===== src/rtl/gray_period_ctrl_pkg.sv =====
// Shared types and helpers for the gray-code period controller.
// Holds the FSM state encoding and the binary-to-gray conversion.
package gray_pkg;

    localparam int CBITS = 8;

    typedef enum logic [1:0] {
        IDLE = 2'd0,
        LOAD = 2'd1,
        RUN  = 2'd2,
        DONE = 2'd3
    } state_t;

    function automatic logic [CBITS-1:0] bin2gray(input logic [CBITS-1:0] bin);
        return bin ^ (bin >> 1);
    endfunction

endpackage


===== src/rtl/gray_period_ctrl_if.sv =====
// Host-side bundle for gray_period_ctrl: run request/config in, status and
// counter outputs back.
interface gray_period_ctrl_if #(
    parameter int CBITS = 8,
    parameter int RBITS = 8
);
    logic             start;
    logic             stop;
    logic [CBITS-1:0] cfg_term;
    logic [RBITS-1:0] cfg_reps;
    logic             busy;
    logic             done;
    logic             aborted;
    logic             wrap;
    logic [CBITS-1:0] gray_cnt;
    logic [RBITS-1:0] rep_cnt;

    modport master (
        output start, stop, cfg_term, cfg_reps,
        input  busy, done, aborted, wrap, gray_cnt, rep_cnt
    );

    modport slave (
        input  start, stop, cfg_term, cfg_reps,
        output busy, done, aborted, wrap, gray_cnt, rep_cnt
    );
endinterface


===== src/rtl/gray_period_ctrl_counter.sv =====
// Binary period counter with gray-coded view; rolls over to 0 after term.
// clr wins over en so a new run always starts from 0.
module gray_counter #(
    parameter int CBITS = 8
) (
    input  logic             clk,
    input  logic             rst,
    input  logic             en,
    input  logic             clr,
    input  logic [CBITS-1:0] term,
    output logic [CBITS-1:0] gray,
    output logic             at_term
);
    import gray_pkg::*;

    logic [CBITS-1:0] bin;

    assign at_term = (bin == term);

    always_ff @(posedge clk) begin
        if (rst)
            bin <= '0;
        else if (clr)
            bin <= '0;
        else if (en)
            bin <= at_term ? '0 : bin + CBITS'(1);
    end

    // The package helper is fixed-width; other widths use the same formula inline.
    generate
        if (CBITS == gray_pkg::CBITS) begin : g_pkg
            assign gray = bin2gray(bin);
        end else begin : g_inline
            assign gray = bin ^ (bin >> 1);
        end
    endgenerate

endmodule


===== src/rtl/gray_period_ctrl.sv =====
// Sequencer that runs a gray-code counter for a set number of periods,
// strobing wrap on each rollover and done on completion or abort.
module gray_period_ctrl #(
    parameter int CBITS = 8,
    parameter int RBITS = 8
) (
    input  logic               clk,
    input  logic               rst,
    gray_period_ctrl_if.slave  bus
);
    import gray_pkg::*;

    state_t           state, state_nxt;
    logic [CBITS-1:0] term_q;
    logic [RBITS-1:0] reps_q;
    logic [RBITS-1:0] rep_cnt_q;
    logic             wrap_q;
    logic             aborted_q;
    logic             at_term;
    logic             go;
    logic             adv;
    logic             last_rep;

    // go clears the counter on entry to LOAD so bin already reads 0 there.
    assign go       = (state == IDLE) && bus.start && !bus.stop;
    assign adv      = (state == RUN) && !bus.stop && at_term;
    assign last_rep = (reps_q != '0) && ((rep_cnt_q + RBITS'(1)) == reps_q);

    always_comb begin
        state_nxt = state;
        case (state)
            IDLE:    if (go) state_nxt = LOAD;
            LOAD:    state_nxt = bus.stop ? DONE : RUN;
            RUN:     if (bus.stop || (adv && last_rep)) state_nxt = DONE;
            DONE:    state_nxt = IDLE;
            default: state_nxt = IDLE;
        endcase
    end

    always_ff @(posedge clk) begin
        if (rst) begin
            state     <= IDLE;
            term_q    <= '0;
            reps_q    <= '0;
            rep_cnt_q <= '0;
            wrap_q    <= 1'b0;
            aborted_q <= 1'b0;
        end else begin
            state  <= state_nxt;
            wrap_q <= adv;
            if (state == LOAD) begin
                term_q <= bus.cfg_term;
                reps_q <= bus.cfg_reps;
            end
            if (go)
                rep_cnt_q <= '0;
            else if (adv)
                rep_cnt_q <= rep_cnt_q + RBITS'(1);
            if (go)
                aborted_q <= 1'b0;
            else if ((state == LOAD || state == RUN) && bus.stop)
                aborted_q <= 1'b1;
        end
    end

    gray_counter #(.CBITS(CBITS)) u_cnt (
        .clk     (clk),
        .rst     (rst),
        .en      ((state == RUN) && !bus.stop),
        .clr     (go),
        .term    (term_q),
        .gray    (bus.gray_cnt),
        .at_term (at_term)
    );

    assign bus.busy    = (state == LOAD) || (state == RUN);
    assign bus.done    = (state == DONE);
    assign bus.wrap    = wrap_q;
    assign bus.aborted = aborted_q;
    assign bus.rep_cnt = rep_cnt_q;

endmodule

===== src/flat_wrapper.sv =====
// flat-port wrapper written by rule: the top's interface ports become plain ports
module gray_period_ctrl_flat import gray_pkg::*;
#(
    parameter int CBITS = 8,
    parameter int RBITS = 8
)
  (clk, rst, bus_start, bus_stop, bus_cfg_term, bus_cfg_reps, bus_busy, bus_done, bus_aborted, bus_wrap, bus_gray_cnt, bus_rep_cnt);
  gray_period_ctrl_if #(.CBITS(CBITS), .RBITS(RBITS)) bus_i ();
  input  logic clk;
  input  logic rst;
  input wire logic [$bits(bus_i.start)-1:0] bus_start;
  input wire logic [$bits(bus_i.stop)-1:0] bus_stop;
  input wire logic [$bits(bus_i.cfg_term)-1:0] bus_cfg_term;
  input wire logic [$bits(bus_i.cfg_reps)-1:0] bus_cfg_reps;
  output wire logic [$bits(bus_i.busy)-1:0] bus_busy;
  output wire logic [$bits(bus_i.done)-1:0] bus_done;
  output wire logic [$bits(bus_i.aborted)-1:0] bus_aborted;
  output wire logic [$bits(bus_i.wrap)-1:0] bus_wrap;
  output wire logic [$bits(bus_i.gray_cnt)-1:0] bus_gray_cnt;
  output wire logic [$bits(bus_i.rep_cnt)-1:0] bus_rep_cnt;
  assign bus_i.start = bus_start;
  assign bus_i.stop = bus_stop;
  assign bus_i.cfg_term = bus_cfg_term;
  assign bus_i.cfg_reps = bus_cfg_reps;
  assign bus_busy = bus_i.busy;
  assign bus_done = bus_i.done;
  assign bus_aborted = bus_i.aborted;
  assign bus_wrap = bus_i.wrap;
  assign bus_gray_cnt = bus_i.gray_cnt;
  assign bus_rep_cnt = bus_i.rep_cnt;
  gray_period_ctrl #(.CBITS(CBITS), .RBITS(RBITS)) u_core (.clk(clk), .rst(rst), .bus(bus_i));
endmodule

===== config.mk =====
export PLATFORM = ihp-sg13g2
export DESIGN_NAME = gray_period_ctrl_flat
export DESIGN_NICKNAME = d
export VERILOG_FILES = /design/src/rtl/gray_period_ctrl_pkg.sv /design/src/rtl/gray_period_ctrl_if.sv /design/src/rtl/gray_period_ctrl_counter.sv /design/src/rtl/gray_period_ctrl.sv /design/src/flat_wrapper.sv
export SDC_FILE = /design/constraint.sdc
export NUM_CORES = 1
export LEC_CHECK = 0
export BUFFER_PORTS_ARGS = -buffer_cell sg13g2_buf_2
export CAP_MARGIN = 20
export CORE_ASPECT_RATIO = 0.8
export CORE_MARGIN = 18
export CORE_UTILIZATION = 45
export CTS_BUF_LIST = sg13g2_buf_4 sg13g2_buf_8
export CTS_CLUSTER_DIAMETER = 200
export DETAILED_ROUTE_END_ITERATION = 12
export GPL_TIMING_DRIVEN = 0
export MAX_ROUTING_LAYER = Metal4
export PLACE_DENSITY = 0.67
export SLEW_MARGIN = 20
export SYNTH_ARGS = -nofsm -noshare
export SYNTH_HDL_FRONTEND = slang
export SYNTH_HIERARCHICAL = 1
export SYNTH_SLANG_ARGS = --single-unit

===== constraint.sdc =====
create_clock -name clk -period 2.8 [get_ports clk]
set_clock_uncertainty 0.2 [all_clocks]
set_input_delay 0.28 -clock clk [delete_from_list [all_inputs] [get_ports clk]]
set_output_delay 0.28 -clock clk [all_outputs]
set_load 0.005 [all_outputs]

===== ihp-sg13g2_excerpts/config.mk =====
# Excerpt of ihp-sg13g2/config.mk
# The design's config.mk overrides what is set with ?=.
export DONT_USE_CELLS += \
sg13g2_lgcp_1 \
sg13g2_sighold \
sg13g2_slgcp_1 \
sg13g2_dfrbp_2
export IO_PLACER_V ?= Metal2
export IO_PLACER_H ?= Metal3
export MIN_ROUTING_LAYER    ?= Metal2
export MAX_ROUTING_LAYER    ?= Metal5

===== ihp-sg13g2_excerpts/tech.lef =====
# Excerpt of ihp-sg13g2/lef/sg13g2_tech.lef
LAYER Metal2
  TYPE ROUTING ;
  DIRECTION VERTICAL ;
  PITCH 0.48 ;
  WIDTH 0.20 ;
END Metal2
LAYER Metal3
  TYPE ROUTING ;
  DIRECTION HORIZONTAL ;
  PITCH 0.42 ;
  WIDTH 0.20 ;
END Metal3
LAYER Metal4
  TYPE ROUTING ;
  DIRECTION VERTICAL ;
  PITCH 0.48 ;
  WIDTH 0.20 ;
END Metal4
LAYER Metal5
  TYPE ROUTING ;
  DIRECTION HORIZONTAL ;
  PITCH 0.42 ;
  WIDTH 0.20 ;
END Metal5
# Excerpt of ihp-sg13g2/lef/sg13g2_stdcell.lef
SITE CoreSite
  CLASS CORE ;
  SIZE 0.48 BY 3.78 ;
END CoreSite

===== ihp-sg13g2_excerpts/setRC.tcl =====
# Excerpt of ihp-sg13g2/setRC.tcl
# kohm/um and pF/um, for estimates until the routed wires are extracted.
set_layer_rc -layer Metal2 -resistance 2.53519E-03 -capacitance 1.69121E-04
set_layer_rc -layer Metal3 -resistance 1.54329E-03 -capacitance 1.82832E-04
set_layer_rc -layer Metal4 -resistance 6.31424E-04 -capacitance 1.66454E-04
set_layer_rc -layer Metal5 -resistance 6.84051E-04 -capacitance 8.57431E-05
set_wire_rc -signal -resistance 2.07259E-03 -capacitance 1.73072E-04
set_wire_rc -clock -resistance 2.48603E-03 -capacitance 1.44812E-04

===== ihp-sg13g2_excerpts/cells.lib =====
/* An excerpt, not the whole library; the values are those that the flow read. Cells: for some kinds
   of gate, the type with the most total area after synthesis of run 1. It also covers part of the
   worst setup path after synthesis of run 1. Some of that path's arcs have their delay table, with
   only the index points near the path's slews and loads. Of an arc's conditions, only those that
   set its delay on the path are kept. Everything else is left out. */
/* ihp-sg13g2/lib/sg13g2_stdcell_typ_1p20V_25C.lib */
library (sg13g2_stdcell_typ_1p20V_25C) {
  delay_model : table_lookup;
  capacitive_load_unit (1,pf);
  leakage_power_unit : "1pW";
  time_unit : "1ns";
  voltage_unit : "1V";
  nom_temperature : 25;
  nom_voltage : 1.2;
  operating_conditions (sg13g2_stdcell_typ_1p20V_25C) {
    process : 1;
    temperature : 25;
    voltage : 1.2;
  }
  lu_table_template (TIMING_DELAY_7x7ds1) {
    variable_1 : input_net_transition;
    variable_2 : total_output_net_capacitance;
  }
  cell (sg13g2_a21oi_1) {
    area : 9.072;
    cell_leakage_power : 114.477;
    pin (Y) {
      direction : "output";
      function : "!((A1*A2)+B1)";
    }
    pin (A1) {
      direction : "input";
      capacitance : 0.00301392;
    }
    pin (A2) {
      direction : "input";
      capacitance : 0.00304949;
    }
    pin (B1) {
      direction : "input";
      capacitance : 0.00287829;
    }
  }
  cell (sg13g2_buf_4) {
    area : 14.5152;
    pin (X) {
      direction : "output";
      function : "A";
      timing () {
        related_pin : "A";
        timing_sense : positive_unate;
        timing_type : combinational;
        cell_fall (TIMING_DELAY_7x7ds1) {
          index_1 ("0.0186, 0.0966, 0.174");
          index_2 ("0.001, 0.0936");
          values ( \
            "0.0624446, 0.126646", \
            "0.0998451, 0.165055", \
            "0.124525, 0.191821" \
          );
        }
      }
    }
    pin (A) {
      direction : "input";
      capacitance : 0.00370215;
    }
  }
  cell (sg13g2_dfrbpq_1) {
    area : 48.9888;
    cell_leakage_power : 510.516;
    pin (Q) {
      direction : "output";
      function : "IQ";
      timing () {
        related_pin : "CLK";
        timing_sense : non_unate;
        timing_type : rising_edge;
        cell_rise (TIMING_DELAY_7x7ds1) {
          index_1 ("0.0186, 0.0966");
          index_2 ("0.0234, 0.039");
          values ( \
            "0.221556, 0.264872", \
            "0.259702, 0.303134" \
          );
        }
      }
    }
    pin (CLK) {
      direction : "input";
      capacitance : 0.00276968;
    }
    pin (D) {
      direction : "input";
      capacitance : 0.00141962;
    }
    pin (RESET_B) {
      direction : "input";
      capacitance : 0.00508666;
    }
    ff (IQ,IQN) {
      clear : "RESET_B'";
      clocked_on : "CLK";
      next_state : "D";
    }
  }
  cell (sg13g2_nand2_1) {
    area : 7.2576;
    cell_leakage_power : 81.2456;
    pin (Y) {
      direction : "output";
      function : "!(A*B)";
    }
    pin (A) {
      direction : "input";
      capacitance : 0.00288593;
    }
    pin (B) {
      direction : "input";
      capacitance : 0.00297812;
    }
  }
  cell (sg13g2_nor2_1) {
    area : 7.2576;
    pin (Y) {
      direction : "output";
      function : "!(A+B)";
      timing () {
        related_pin : "B";
        timing_sense : negative_unate;
        timing_type : combinational;
        cell_rise (TIMING_DELAY_7x7ds1) {
          index_1 ("0.0186, 0.0966");
          index_2 ("0.001, 0.0234");
          values ( \
            "0.0354437, 0.167884", \
            "0.0583183, 0.203188" \
          );
        }
      }
    }
    pin (A) {
      direction : "input";
      capacitance : 0.00304068;
    }
    pin (B) {
      direction : "input";
      capacitance : 0.00291906;
    }
  }
  cell (sg13g2_xnor2_1) {
    area : 14.5152;
    cell_leakage_power : 194.767;
    pin (Y) {
      direction : "output";
      function : "!(A^B)";
    }
    pin (A) {
      direction : "input";
      capacitance : 0.00562179;
    }
    pin (B) {
      direction : "input";
      capacitance : 0.00508831;
    }
  }
  cell (sg13g2_xor2_1) {
    area : 14.5152;
    pin (X) {
      direction : "output";
      function : "(A^B)";
      timing () {
        related_pin : "B";
        timing_sense : positive_unate;
        timing_type : combinational;
        when : "!A";
        cell_fall (TIMING_DELAY_7x7ds1) {
          index_1 ("0.0186, 0.0966");
          index_2 ("0.001, 0.0234");
          values ( \
            "0.0809645, 0.141876", \
            "0.112178, 0.174534" \
          );
        }
      }
    }
    pin (A) {
      direction : "input";
      capacitance : 0.00574527;
    }
    pin (B) {
      direction : "input";
      capacitance : 0.00513561;
    }
  }
}

# Yosys cells after proc, flatten, opt, wreduce, memory -nomap -nowiden
# Cells that the tools add are included.
[word_totals] reg_bits=36 in_bits=20 out_inout_bits=20 word_cells=36
[op_classes] add_sub_neg=2 eq_ne=7 mux=5 n_bitwise=1 reduce_logical=14
[ops] op="$add 8x1->8 const B" count=2
[ops] op="$eq 8x8->1" count=2
[ops] op="$mux 8" count=1
[ops] op="$pmux 2 s4" count=1
[ops] op="$reduce_bool 8->1" count=1
[ops] op="$xor 8x7->8" count=1
[ops] op="$logic_and 1x1->1" count=7
[ops] op="$eq 2x2->1 const B" count=2
[ops] op="$mux 2" count=2
[ops] op="$ne 2x1->1 const B" count=2
[ops] op="$eq 2x1->1 const B" count=1
[ops] op="$logic_not 2->1" count=1
[ops] op="$logic_or 1x1->1" count=2
[ops] op="$reduce_and 2->1" count=1
[ops] op="$reduce_or 2->1" count=1
[ops] op="$logic_not 1->1" count=1
[ops] op="$mux 1" count=1

# Depth between registers and ports, before layout
# Gate-level depths: netlist of run 1.
[depth] depth_word=7 depth_mapped=10 mapped_depth_nobuf=8

# Cells and area by module
# The synthesis of run 1 kept the hierarchy.
[modules_own_cells] mod="gray_period_ctrl" n_inst=1 cells_per_inst=169 area_each_um2=2710.6 seq_area_each_um2=1371.7
[modules_own_cells] mod="gray_counter" n_inst=1 cells_per_inst=56 area_each_um2=988.8 seq_area_each_um2=391.9

# Worst setup path before layout of run 1
# OpenSTA, ideal clock, no wires.
[synth_path] path_type="register -> register" from="register u_core.u_cnt.bin[1]" to="register u_core.rep_cnt_q[7] (netlist: u_core/bus.rep_cnt[7])" setup_time_ns=0.122 t_arrival_ns=1.176 required_time_ns=2.478 slack_ns=1.302 path_stages_with_launch=10 path_buffers=1 period_less_slack_ns=1.498 cell_sequence="dfrbpq_1 -> xnor2_1 -> nand4_1 -> nor3_1 -> nand3b_1 -> buf_4 -> nor2_2 -> nand3_1 -> xor2_1 -> nor2_1"
[synth_via] elab_chain_cells=2
[synth_rtl] item="start, declared" line_no="gray_period_ctrl_counter.sv:16" text="logic [CBITS-1:0] bin;"
[synth_rtl] item="start signal, assigned" line_no="gray_period_ctrl_counter.sv:26" text="bin <= at_term ? '0 : bin + CBITS'(1);"
[synth_rtl] item="$eq 8x8->1" line_no="gray_period_ctrl_counter.sv:18" text="assign at_term = (bin == term);"
[synth_rtl] item="named net u_core.at_term" line_no="gray_period_ctrl.sv:19" text="logic at_term;"
[synth_rtl] item="$logic_and 1x1->1" line_no="gray_period_ctrl.sv:26" text="assign adv = (state == RUN) && !bus.stop && at_term;"
[synth_rtl] item="end signal, assigned" line_no="gray_period_ctrl.sv:58" text="rep_cnt_q <= rep_cnt_q + RBITS'(1);"
[synth_rtl] item="end, declared" line_no="gray_period_ctrl.sv:16" text="logic [RBITS-1:0] rep_cnt_q;"
# The timed path passes the listed nets, and every way through them passes these cells.
# A chain may end at the register's enable or synchronous reset.

# Final worst setup path of run 1
[layout_path] from="register u_core.state[0]" to="register u_core.u_cnt.bin[7]"
[layout_via] elab_chain_cells=4 elab_cells_between_ends=6 classes_between="eq/ne: 1; reduce/logical: 5"
[layout_rtl] item="start, declared" line_no="gray_period_ctrl.sv:13" text="state_t state, state_nxt;"
[layout_rtl] item="start signal, assigned" line_no="gray_period_ctrl.sv:49" text="state <= state_nxt;"
[layout_rtl] item="$logic_not 2->1" line_no="gray_period_ctrl.sv:25" text="assign go = (state == IDLE) && bus.start && !bus.stop;"
[layout_rtl] item="$logic_and 1x1->1 (2 in series)" line_no="gray_period_ctrl.sv:25"
[layout_rtl] item="$reduce_or 2->1 (no source line)"
# Parallel ways exist; a longest one is shown, timed or not.

# The excerpt's cells in the synthesized netlist of run 1
[synth_cell_usage] cell="dfrbpq_1" count=36 total_area_um2=1763.6
[synth_cell_usage] cell="nand2_1" count=43 total_area_um2=312.1
[synth_cell_usage] cell="xnor2_1" count=19 total_area_um2=275.8
[synth_cell_usage] cell="xor2_1" count=18 total_area_um2=261.3
[synth_cell_usage] cell="a21oi_1" count=22 total_area_um2=199.6
[synth_cell_usage] cell="nor2_1" count=16 total_area_um2=116.1
[synth_cell_usage] cell="buf_4" count=1 total_area_um2=14.5
[synth_cell_usage] cell="other types (24)" count=70 total_area_um2=756.5
[synth_cell_usage] cell="total" count=225 total_area_um2=3699.5

# Worst setup path after synthesis of run 1, arc by arc
# OpenSTA, ideal clock, no wires.
[synth_launch] path_type="register -> register" launch_clock_arrival_ns=0.0000
[synth_arcs] cell="dfrbpq_1" arc="CLK to Q" edges="rise to rise" input_transition_ns=0.0000 output_load_pF=0.0281 cell_delay_ns=0.2256 t_out_ns=0.2256
[synth_arcs] cell="xnor2_1" arc="A to Y" edges="rise to rise" input_transition_ns=0.1221 output_load_pF=0.0031 cell_delay_ns=0.1175 t_out_ns=0.3431
[synth_arcs] cell="nand4_1" arc="C to Y" edges="rise to fall" input_transition_ns=0.0659 output_load_pF=0.0082 cell_delay_ns=0.1525 t_out_ns=0.4956
[synth_arcs] cell="nor3_1" arc="C to Y" edges="fall to rise" input_transition_ns=0.1301 output_load_pF=0.0062 cell_delay_ns=0.1364 t_out_ns=0.6320
[synth_arcs] cell="nand3b_1" arc="C to Y" edges="rise to fall" input_transition_ns=0.1311 output_load_pF=0.0036 cell_delay_ns=0.1092 t_out_ns=0.7413
[synth_arcs] cell="buf_4" arc="A to X" edges="fall to fall" input_transition_ns=0.0646 output_load_pF=0.0251 cell_delay_ns=0.1014 t_out_ns=0.8426
[synth_arcs] cell="nor2_2" arc="A to Y" edges="fall to rise" input_transition_ns=0.0353 output_load_pF=0.0113 cell_delay_ns=0.0758 t_out_ns=0.9185
[synth_arcs] cell="nand3_1" arc="C to Y" edges="rise to fall" input_transition_ns=0.0726 output_load_pF=0.0050 cell_delay_ns=0.1002 t_out_ns=1.0186
[synth_arcs] cell="xor2_1" arc="B to X" edges="fall to fall" input_transition_ns=0.0797 output_load_pF=0.0028 cell_delay_ns=0.1105 t_out_ns=1.1292
[synth_arcs] cell="nor2_1" arc="B to Y" edges="fall to rise" input_transition_ns=0.0488 output_load_pF=0.0014 cell_delay_ns=0.0468 t_out_ns=1.1760
[synth_capture] t_arrival_ns=1.1760 required_time_ns=2.4782 slack_ns=1.3022

==> results by group, run 1 <==
Critical path
  – Critical-path top delay cell: and4_1
  – Buf+Inv Stages, Crit Path: 0
  – Worst r2r src: u_core/state[0]
  – Cells on worst reg2reg path: 6
  – Worst setup SP type: register
  – FF-to-FF setup slack: 1.10 ns
  – RR Endpoint: u_core/u_cnt/bin[7]
  – Worst endpoint required time: 2.67 ns
  – Critical Path Max Stage Delay: 0.28 ns
  – Worst-path fanout max: 7
  – CP endpoint kind: register
  – CP Cell Sequence: nand2b_1 -> nor2_1 -> and4_1 -> nand4_1 -> xor2_1 -> nor4_1
  – CP top delay family: simple AND/OR/NAND/NOR gates
  – Crit Path Category: register to register
  – Arr. time, crit path: 1.57 ns

Timing
  – Min Hold Slack: 0.0216 ns
  – Slew Viols, Final: 0
  – Slew headroom: 0.860
  – Achievable Freq: 589 MHz
  – Unrepaired setup endpoints after global routing: no
  – Period utilization: 0.606
  – Tmin final: 1.70 ns
  – Worst-margin pin slew: 0.350 ns
  – Sum Neg Setup Slack: 0 ns
  – Setup slack after layout: 1.10 ns
  – Final Hold Fails: 0
  – Final setup fails: 0
  – Max-fanout violation count: 0

Placed design
  – RePlAce Congestion: 0.590
  – Worst slack at placement: 1.12 ns
  – HPWL after DPL: 5220 um
  – I/O Buffers: 39

Global routing
  – Antenna violations before repair: 0
  – Gr usage total: 0.0870
  – GRT overflow: 0
  – First-pass GRT wire length: 11,000 um
  – Number of global-route vias before repair: 1,823
  – Largest net degree at the start of global routing: 9

Clock network
  – Root buffer cell: buf_4
  – H-Tree Depth: 3
  – CTS sink count: 36
  – Worst skew pair latency: 0.23 ns
  – CTS buffer count: 9
  – TritonCTS clock tree: built
  – Clock buffer depth: 2
  – Clock transition at path regs: 0.05 ns
  – CTS resizes: 0

Cells and area
  – Nets: 340
  – Syn-to-layout area delta: 23.0%
  – Share of layout cells above drive strength 1: 0.171
  – ANT cells: 0

Die
  – Ports: 40
  – Die X: 137 um
  – Number of cell rows: 21
  – Starting Density: 0.462
  – Tap Count: 0
  – Floorplan Core Area: 8000 um2
  – Die Footprint: 16,100 um2
  – Die Height: 117 um

Power and ir drop
  – LEAKAGE: 229 nW
  – PwrDens: 246 nW/um2
  – Peak supply drop: 1.41 mV
  – Pwr Total: 1.12 mW

Min path
  – HP Class: primary input to register
  – Hold Path Origin: bus_cfg_term[3]
  – Worst hold stages: 3
  – Hold endpoint: u_core/term_q[3]

Synthesis
  – #FFs+latches synth: 36
  – Post-Synthesis Cells: 225
  – Synth Flop Type: dfrbpq_1
  – Post-synth top area cell: dfrbpq_1
  – Distinct cells, synth: 31
  – Warnings from Yosys: 5
  – Syn avg cell area: 16.4 um2
  – Yosys top cell area share: 0.477
  – Mapped cell area: 3700 um2
  – Largest cells by area after synthesis: dfrbpq_1 48%, nand2_1 8.4%, xnor2_1 7.5%
  – Register area share after synthesis: 0.477

Route
  – Average routed wire per standard cell: 21.3 um
  – ANT nets after route: 0
  – WL final: 6860 um
  – DRC errors left: 0
  – Via count: 1,690
  – Via density: 5.25
  – Initial DRC Count: 40
  – Pre-antenna DRT Iters: 4

Job
  – Max-cap violation count: 0

Run status
  – Status: finished clean
-- layout make-up --
cell class | count | area (um2)
plain buffers | 10 | 112
clock buffers | 9 | 131
clock inverters | 4 | 21.8
fillers | 469 | 3450
inverters | 3 | 16.3
multi-input cells | 174 | 1790
flip-flops and latches | 36 | 1760
tie cells | 36 | 261
repair buffers | 50 | 452
-- layer usage --
layer / wire [um] / track usage / vias to the layer above
Metal1: - / - / 943
Metal2: 3430 / 0.140 / 729
Metal3: 3350 / 0.112 / 18
Metal4: 84 / 0 / 0
Metal5: 0 / - / -
-- cells in the mapped netlist, types with 3 or more instances --
| library cell | number |
|---|---|
| mux2_1 | 3 |
| dfrbpq_1 | 36 |
| nor2_1 | 16 |
| buf_1 | 7 |
| and2_1 | 4 |
| nand3_1 | 6 |
| nand2b_1 | 5 |
| nand4_1 | 6 |
| nor4_1 | 10 |
| inv_1 | 3 |
| nand2_1 | 43 |
| a21oi_1 | 22 |
| nor2b_1 | 5 |
| xnor2_1 | 19 |
| xor2_1 | 18 |
-- sequential cells by signal, indices dropped and copies added, names as in the netlist --
register / count
u_core/bus.wrap: 1
u_core/bus.rep_cnt: 8
u_core/u_cnt/bin: 8
u_core/reps_q: 8
u_core/bus.aborted: 1
u_core/state: 2
u_core/term_q: 8
-- worst max-delay path by stage --
stage | slack [ns] | cells past startpoint | end | startpoint
6_report | 1.10 | 6 | u_core/u_cnt/bin[7] | u_core/state[0]
3_5_place_dp | 1.12 | 9 | u_core/bus.rep_cnt[7] | u_core/u_cnt/bin[1]
5_1_grt | 0.97 | 9 | u_core/bus.rep_cnt[7] | u_core/u_cnt/bin[1]
2_1_floorplan | 1.30 | 9 | u_core/bus.rep_cnt[7] | u_core/u_cnt/bin[1]
3_3_place_gp | 1.13 | 9 | u_core/bus.rep_cnt[7] | u_core/u_cnt/bin[1]
4_1_cts | 1.10 | 9 | u_core/bus.rep_cnt[7] | u_core/u_cnt/bin[1]
-- tightest hold or removal path: stages --
cell and delay (ns):
buf_2 0.06, nand2_1 0.03, a21oi_1 0.05
-- per-stage QoR --
stage	area, um2	std cells	util
global placement	4300	298	0.537
CTS	4530	321	0.567
floorplan	3950	259	-
global route	4550	322	0.569
finish	4550	322	0.569
detailed placement	4370	307	0.546
-- cell families after synthesis --
logic type             Yosys count  synth area share
AND/OR/NAND/NOR                108             0.258
AO/OA/AOI/OAI                   26            0.0667
buffers and inverters           13            0.0348
other                            2           0.00392
multiplexers                     3            0.0147
flip-flops                      36             0.477
XOR/XNOR                        37             0.145
-- layout by cell type, fill, tap and decap left out, drive strengths merged, types with 3 or more instances in the layout --
cell type / n
nand4: 6
nor2b: 5
xnor2: 19
nor2: 17
nor4: 11
nand2b: 5
dfrbpq: 36
a21oi: 22
inv: 7
tiehi: 36
mux2: 3
nand2: 44
buf: 67
and2: 4
xor2: 18
nand3: 6
-- where the power goes --
group          internal, mW  switching [mW]
Sequential            0.729          0.0157
Combinational        0.0561          0.0674
Clock                 0.122           0.128
-- timing repair --
item,in CTS,in global routing
setup endpoints to repair,0,0
setup buffers,0,0
endpoints found under the hold margin,2,1
hold buffers,1,1
Note: power is estimated with default switching activity, not from simulation.
==> inputs of run 2 (changes only) <==
- clock period: 2.8 -> 1.7 ns (I/O delays scaled with it)
==> run 2 against run 1 <==
Non-clock buffer count increased by 17; worst hold slack worse by 0.0092 ns; wire length grew 2.6%; design area rose by 6.3%; critical path type unchanged; highest routed layer unchanged.
==> results by group, run 2 (same netlist as run 1, synthesis figures left out) <==
Run status
  – Status: finished clean

Critical path
  – Crit Path Category: register to register
  – Critical-path top delay cell: dfrbpq_1
  – FF-to-FF setup slack: 0.1 ns (-1.00 ns)
  – CP endpoint kind: register
  – CP Cell Sequence: xnor2_1 -> nand4_1 -> nor3_2 -> nand3b_1 -> buf_4 -> nor2_2 -> nand3_1 -> xor2_1 -> nor2_1
  – Critical Path Max Stage Delay: 0.24 ns (-0.04 ns)
  – Worst-path fanout max: 7 (unchanged)
  – Arr. time, crit path: 1.50 ns (-0.07 ns)
  – Worst endpoint required time: 1.60 ns (-1.07 ns)
  – Worst setup SP type: register

Cells and area
  – Nets: 357 (+5.0%)
  – Most common cell after layout, fill and taps aside: nand2_1
  – Commonest cells after routing, fill and taps aside: 43 x nand2_1, 39 x buf_2, 36 x tiehi
  – Syn-to-layout area delta: 30.7%
  – Share of layout cells above drive strength 1: 0.177 (+0.00618)
  – ANT cells: 0 (unchanged)
  – Fin area: 4840 um2 (+6.3%)

Clock network
  – CTS buffer count: 9 (unchanged)
  – TritonCTS clock tree: built
  – Worst skew pair latency: 0.23 ns (about the same)
  – H-Tree Depth: 3 (unchanged)
  – Root buffer cell: buf_4
  – Clock buffer depth: 2 (unchanged)
  – Clock transition at path regs: 0.05 ns (about the same)
  – CTS sink count: 36 (unchanged)

Global routing
  – Number of global-route vias before repair: 1,895 (+3.9%)
  – Gr usage total: 0.0896 (+0.00253)
  – Antenna violations before repair: 0 (unchanged)
  – First-pass GRT wire length: 11,400 um (+3.9%)
  – Largest net degree at the start of global routing: 9 (unchanged)
  – GRT overflow: 0 (unchanged)

Die
  – Floorplan Core Area: 8000 um2 (unchanged)
  – Ports: 40 (unchanged)
  – Die X: 137 um (unchanged)
  – Die Height: 117 um (unchanged)
  – Number of cell rows: 21 (unchanged)
  – Die Footprint: 16,100 um2 (unchanged)
  – Starting Density: 0.462 (unchanged)
  – Tap Count: 0 (unchanged)

Power and ir drop
  – PwrDens: 388 nW/um2 (+58%)
  – Internal power: 1.52 mW (+67%)
  – Switching portion of total power: 0.190 (+0.00121)
  – Peak supply drop: 3.35 mV (+140%)
  – Clk pwr share: 0.221 (-0.003)
  – LEAKAGE: 218 nW (-5.1%)
  – Reg power frac: 0.655 (-0.011)
  – Pwr Total: 1.87 mW (+68%)
  – Sw Pwr: 0.356 mW (+69%)
  – Comb power frac: 0.124 (+0.014)

Route
  – DRC errors left: 0 (unchanged)
  – Via count: 1,747 (+3.4%)
  – WL final: 7040 um (+2.6%)
  – Pre-antenna DRT Iters: 4 (unchanged)
  – ANT nets after route: 0 (unchanged)
  – Via density: 5.15 (-1.8%)
  – Average routed wire per standard cell: 20.8 um (-2.5%)
  – Initial DRC Count: 46 (+15%)

Timing
  – Tmin final: 1.60 ns (-0.0953 ns)
  – Slew Viols, Final: 0 (unchanged)
  – Worst-margin pin slew: 0.351 ns (+0.000916 ns)
  – Setup slack after layout: 0.0985 ns (-1.00 ns)
  – Final Hold Fails: 0 (unchanged)
  – Max-fanout violation count: 0 (unchanged)
  – Final setup fails: 0 (unchanged)
  – Period utilization: 0.942 (+0.336)
  – Sum Neg Setup Slack: 0 ns (unchanged)
  – Slew headroom: 0.860 (about the same)
  – Achievable Freq: 624 MHz (+6.0%)

Placed design
  – HPWL after DPL: 5220 um (unchanged)
  – RePlAce Congestion: 0.590 (unchanged)
  – Post-DP Area: 4370 um2 (unchanged)
  – I/O Buffers: 39 (unchanged)
  – Worst slack at placement: 0.0188 ns (-1.10 ns)

Job
  – Max-cap violation count: 0 (unchanged)

Min path
  – HP Class: primary input to register
==> run 2: metrics by stage <==
| stage | hold WS [ns] | instances | util |
|---|---|---|---|
| final | 0.0124 | 339 | 0.604 |
| after global routing | 0.0146 | 339 | 0.604 |
| after global placement | 0.0904 | 298 | 0.537 |
| after floorplan | 0.0301 | 259 | - |
| after detailed placement | 0.0878 | 307 | 0.546 |
| after CTS | 0.00439 | 338 | 0.602 |
==> run 2: layer usage <==
layer,wire length [um],vias to the layer above,track usage
Metal5,0,-,-
Metal2,3640,755,0.147
Metal1,-,978,-
Metal4,53,0,0
Metal3,3350,14,0.113
==> run 2: power by group through the flow <==
stage | sequential [mW] | combinational, mW | clock, mW
after floorplan | 1.23 | 0.136 | 0
after global placement | 1.24 | 0.187 | 0
after detailed placement | 1.24 | 0.198 | 0
after CTS | 1.23 | 0.228 | 0.423
after global routing | 1.23 | 0.262 | 0.461
final | 1.23 | 0.233 | 0.414
==> run 2: path summary, 6_finish.rpt <==
| path | start | end | cells after the start |
|---|---|---|---|
| setup reg to reg | u_core/u_cnt/bin[7] | u_core/bus.rep_cnt[7] | 9 |
| setup / recovery | u_core/u_cnt/bin[7] | u_core/bus.rep_cnt[7] | 9 |
| hold reg to reg | u_core/bus.aborted | u_core/bus.aborted | 2 |
| hold / removal | bus_start | u_core/state[0] | 5 |
==> run 2: worst max-delay path: cells and delay by family (launching register included) <==
family	cells	cell delay, ns
xor gates and xnor gates	2	0.24
buffers and inverters	1	0.12
DFF	1	0.24
and+or+nand+nor	6	0.68
==> run 2: cell type report <==
cell class,count,area [um2]
Clock buffer,9,131
Clock inverter,4,21.8
Timing Repair Buffer,67,720
Multi-Input combinational cell,174,1800
Tie cell,36,261
Fill cell,449,3170
Buffer,10,112
Inverter,3,16.3
Sequential cell,36,1770
==> run 2: timing repair <==
action                                 4_1_cts  5_1_grt
gates resized for setup                      1        4
hold buffers                                18        0
setup endpoints to repair                    1        6
setup buffers                                0        1
pin swaps                                    0        1
endpoints found under the hold margin       19        0
==> inputs of run 3 (changes only) <==
- BUFFER_PORTS_ARGS: -buffer_cell sg13g2_buf_2 -> default
- CORE_ASPECT_RATIO: 0.8 -> default
- DONT_BUFFER_PORTS: default -> 1
- PLACE_DENSITY: 0.67 -> 0.61
==> run 3 against run 2 <==
Via count down 8.6%; sequential power about the same; clock power down 3%; total power down 1.8%; global-route usage down 0.26 points; clock-buffer cell count unchanged; sequential share of layout area up 2.8 points; critical path depth unchanged; largest cell class unchanged.
==> results by group, run 3 (same netlist as run 1, synthesis figures left out) <==
Run status
  – Status: finished clean

Die
  – Ports: 40 (unchanged)
  – Die Height: 127 um (+8.2%)
  – Number of cell rows: 23 (+9.5%)
  – Die X: 127 um (-7.8%)
  – Die Footprint: 16,000 um2 (-0.26%)
  – Tap Count: 0 (unchanged)
  – Starting Density: 0.472 (+0.00920)
  – Floorplan Core Area: 7850 um2 (-2.0%)

Global routing
  – Metal3 usage: 0.102 (-0.0106)
  – Largest net degree at the start of global routing: 11 (+2)
  – Metal2 usage: 0.153 (+0.00602)
  – Number of global-route vias before repair: 1,740 (-8.2%)
  – Gr usage total: 0.0869 (-0.00261)
  – First-pass GRT wire length: 10,800 um (-5.5%)
  – Routing usage on Metal4: 0 (unchanged)
  – Antenna violations before repair: 0 (unchanged)
  – GR peak layer: Metal2
  – GRT overflow: 0 (unchanged)

Critical path
  – Arr. time, crit path: 1.47 ns (-0.03 ns)
  – Worst-path fanout max: 7 (unchanged)
  – Crit Path Category: register to register
  – Worst endpoint required time: 1.60 ns (about the same)
  – Worst setup SP type: register
  – CP endpoint kind: register

Clock network
  – CTS buffer count: 9 (unchanged)
  – Worst skew pair latency: 0.23 ns (about the same)
  – Root buffer cell: buf_4
  – CTS sink count: 36 (unchanged)
  – Clock buffer depth: 2 (unchanged)
  – Post-CTS setup buffers: 0 (unchanged)
  – H-Tree Depth: 3 (unchanged)
  – Clock transition at path regs: 0.04 ns (about the same)
  – TritonCTS clock tree: built

Cells and area
  – Final Non-Filler Cells: 300 (-12%)
  – Most common cell after layout, fill and taps aside: nand2_1
  – Share of layout cells above drive strength 1: 0.0700 (-0.107)
  – Area of the multi-input gates: 1800 um2 (unchanged)
  – Final core occ: 0.572 (-0.0319)
  – ANT cells: 0 (unchanged)
  – Register cell area after layout: 1770 um2 (unchanged)
  – Fill count: 458 (+2.0%)
  – Nets: 318 (-11%)
  – Commonest cells after routing, fill and taps aside: 43 x nand2_1, 36 x tiehi, 33 x dfrbpq_1
  – Syn-to-layout area delta: 21.4%

Timing
  – Final setup fails: 0 (unchanged)
  – Slew Viols, Final: 0 (unchanged)
  – Unrepaired setup endpoints after global routing: yes
  – Final Hold Fails: 0 (unchanged)
  – Tmin final: 1.57 ns (-0.0322 ns)
  – Max-fanout violation count: 0 (unchanged)
  – Worst-margin pin slew: 0.385 ns (+0.0337 ns)
  – Achievable Freq: 637 MHz (+2.1%)
  – Period utilization: 0.923 (-0.0189)
  – Slew headroom: 0.847 (-0.0134)

Min path
  – HP Class: register to register

Route
  – Via density: 5.32 (+3.2%)
  – Initial DRC Count: 87 (+89%)
  – ANT nets after route: 0 (unchanged)
  – WL final: 6630 um (-5.9%)
  – Via count: 1,596 (-8.6%)
  – Pre-antenna DRT Iters: 4 (unchanged)
  – Average routed wire per standard cell: 22.1 um (+6.3%)
  – DRC errors left: 0 (unchanged)

Power and ir drop
  – LEAKAGE: 224 nW (+3.1%)
  – Peak supply drop: 5.29 mV (+58%)
  – PwrDens: 410 nW/um2 (+5.7%)

Placed design
  – Placed Instances: 267 (-13%)
  – RePlAce Congestion: 0.588 (-0.37%)
  – I/O Buffers: 0 (-100%)
  – HPWL after DPL: 4970 um (-4.9%)

Job
  – Max-cap violation count: 0 (unchanged)
run 3: changes by cell type in the layout (fill, tap and decap cells not counted), sizes merged:
cell,previous run,this run
buf,68,28
dlygate4sd3,18,19
run 3: routing by layer:
layer | share of wire | wire [um]
Metal5 | 0 | 0
Metal4 | 0.0065 | 43
Metal3 | 0.46 | 3060
Metal2 | 0.53 | 3520
run 3: path summary, 6_finish.rpt:
kind | depth (start not counted) | slack (ns) | start | end
worst max register to register | 9 | 0.13 | u_core/u_cnt/bin[7] | u_core/bus.rep_cnt[7]
worst max-delay path | 9 | 0.13 | u_core/u_cnt/bin[7] | u_core/bus.rep_cnt[7]
worst min register to register | 2 | 0.11 | u_core/term_q[7] | u_core/term_q[7]
worst min-delay path | 2 | 0.11 | u_core/term_q[7] | u_core/term_q[7]
run 3: critical path, cell delays in order (launching register included):
cell	delay, ns
dfrbpq_1	0.23
xnor2_1	0.11
nand4_1	0.18
nor3_2	0.12
nand3b_1	0.11
buf_4	0.11
nor2_2	0.08
nand3_1	0.12
xor2_1	0.12
nor2_1	0.06
run 3: timing repair:
action                                  4_1_cts  5_1_grt
endpoints found under the hold margin        28        0
gates resized for setup                       0        5
hold buffers                                 19        0
endpoints found under the setup margin        0        7
run 3: metrics by stage:
step	TNS [ns]	hold WS (ns)	area, um2	setup WS (ns)	power (mW)
5_1_grt	-0.0557	0.138	4490	-0.0358	1.92
4_1_cts	0	0.121	4470	0.0120	1.85
3_3_place_gp	0	0.0371	3950	0.0373	1.41
3_5_place_dp	0	0.0384	4000	0.0374	1.42
6_report	0	0.113	4490	0.131	1.84
2_1_floorplan	0	0.0301	3950	0.202	1.37
run 3: power breakdown:
part           switching, mW  total, mW  internal, mW
clock                  0.202      0.403         0.201
sequential            0.0260       1.23          1.20
combinational          0.111      0.209        0.0984
run 3: area by class of cell:
cell class | count | area share
Buffer | 10 | 0.0251
Clock buffer | 9 | 0.0291
Clock inverter | 4 | 0.00485
Inverter | 3 | 0.00364
Multi-Input combinational cell | 174 | 0.402
Sequential cell | 36 | 0.394
Tie cell | 36 | 0.0582
Timing Repair Buffer | 28 | 0.0836
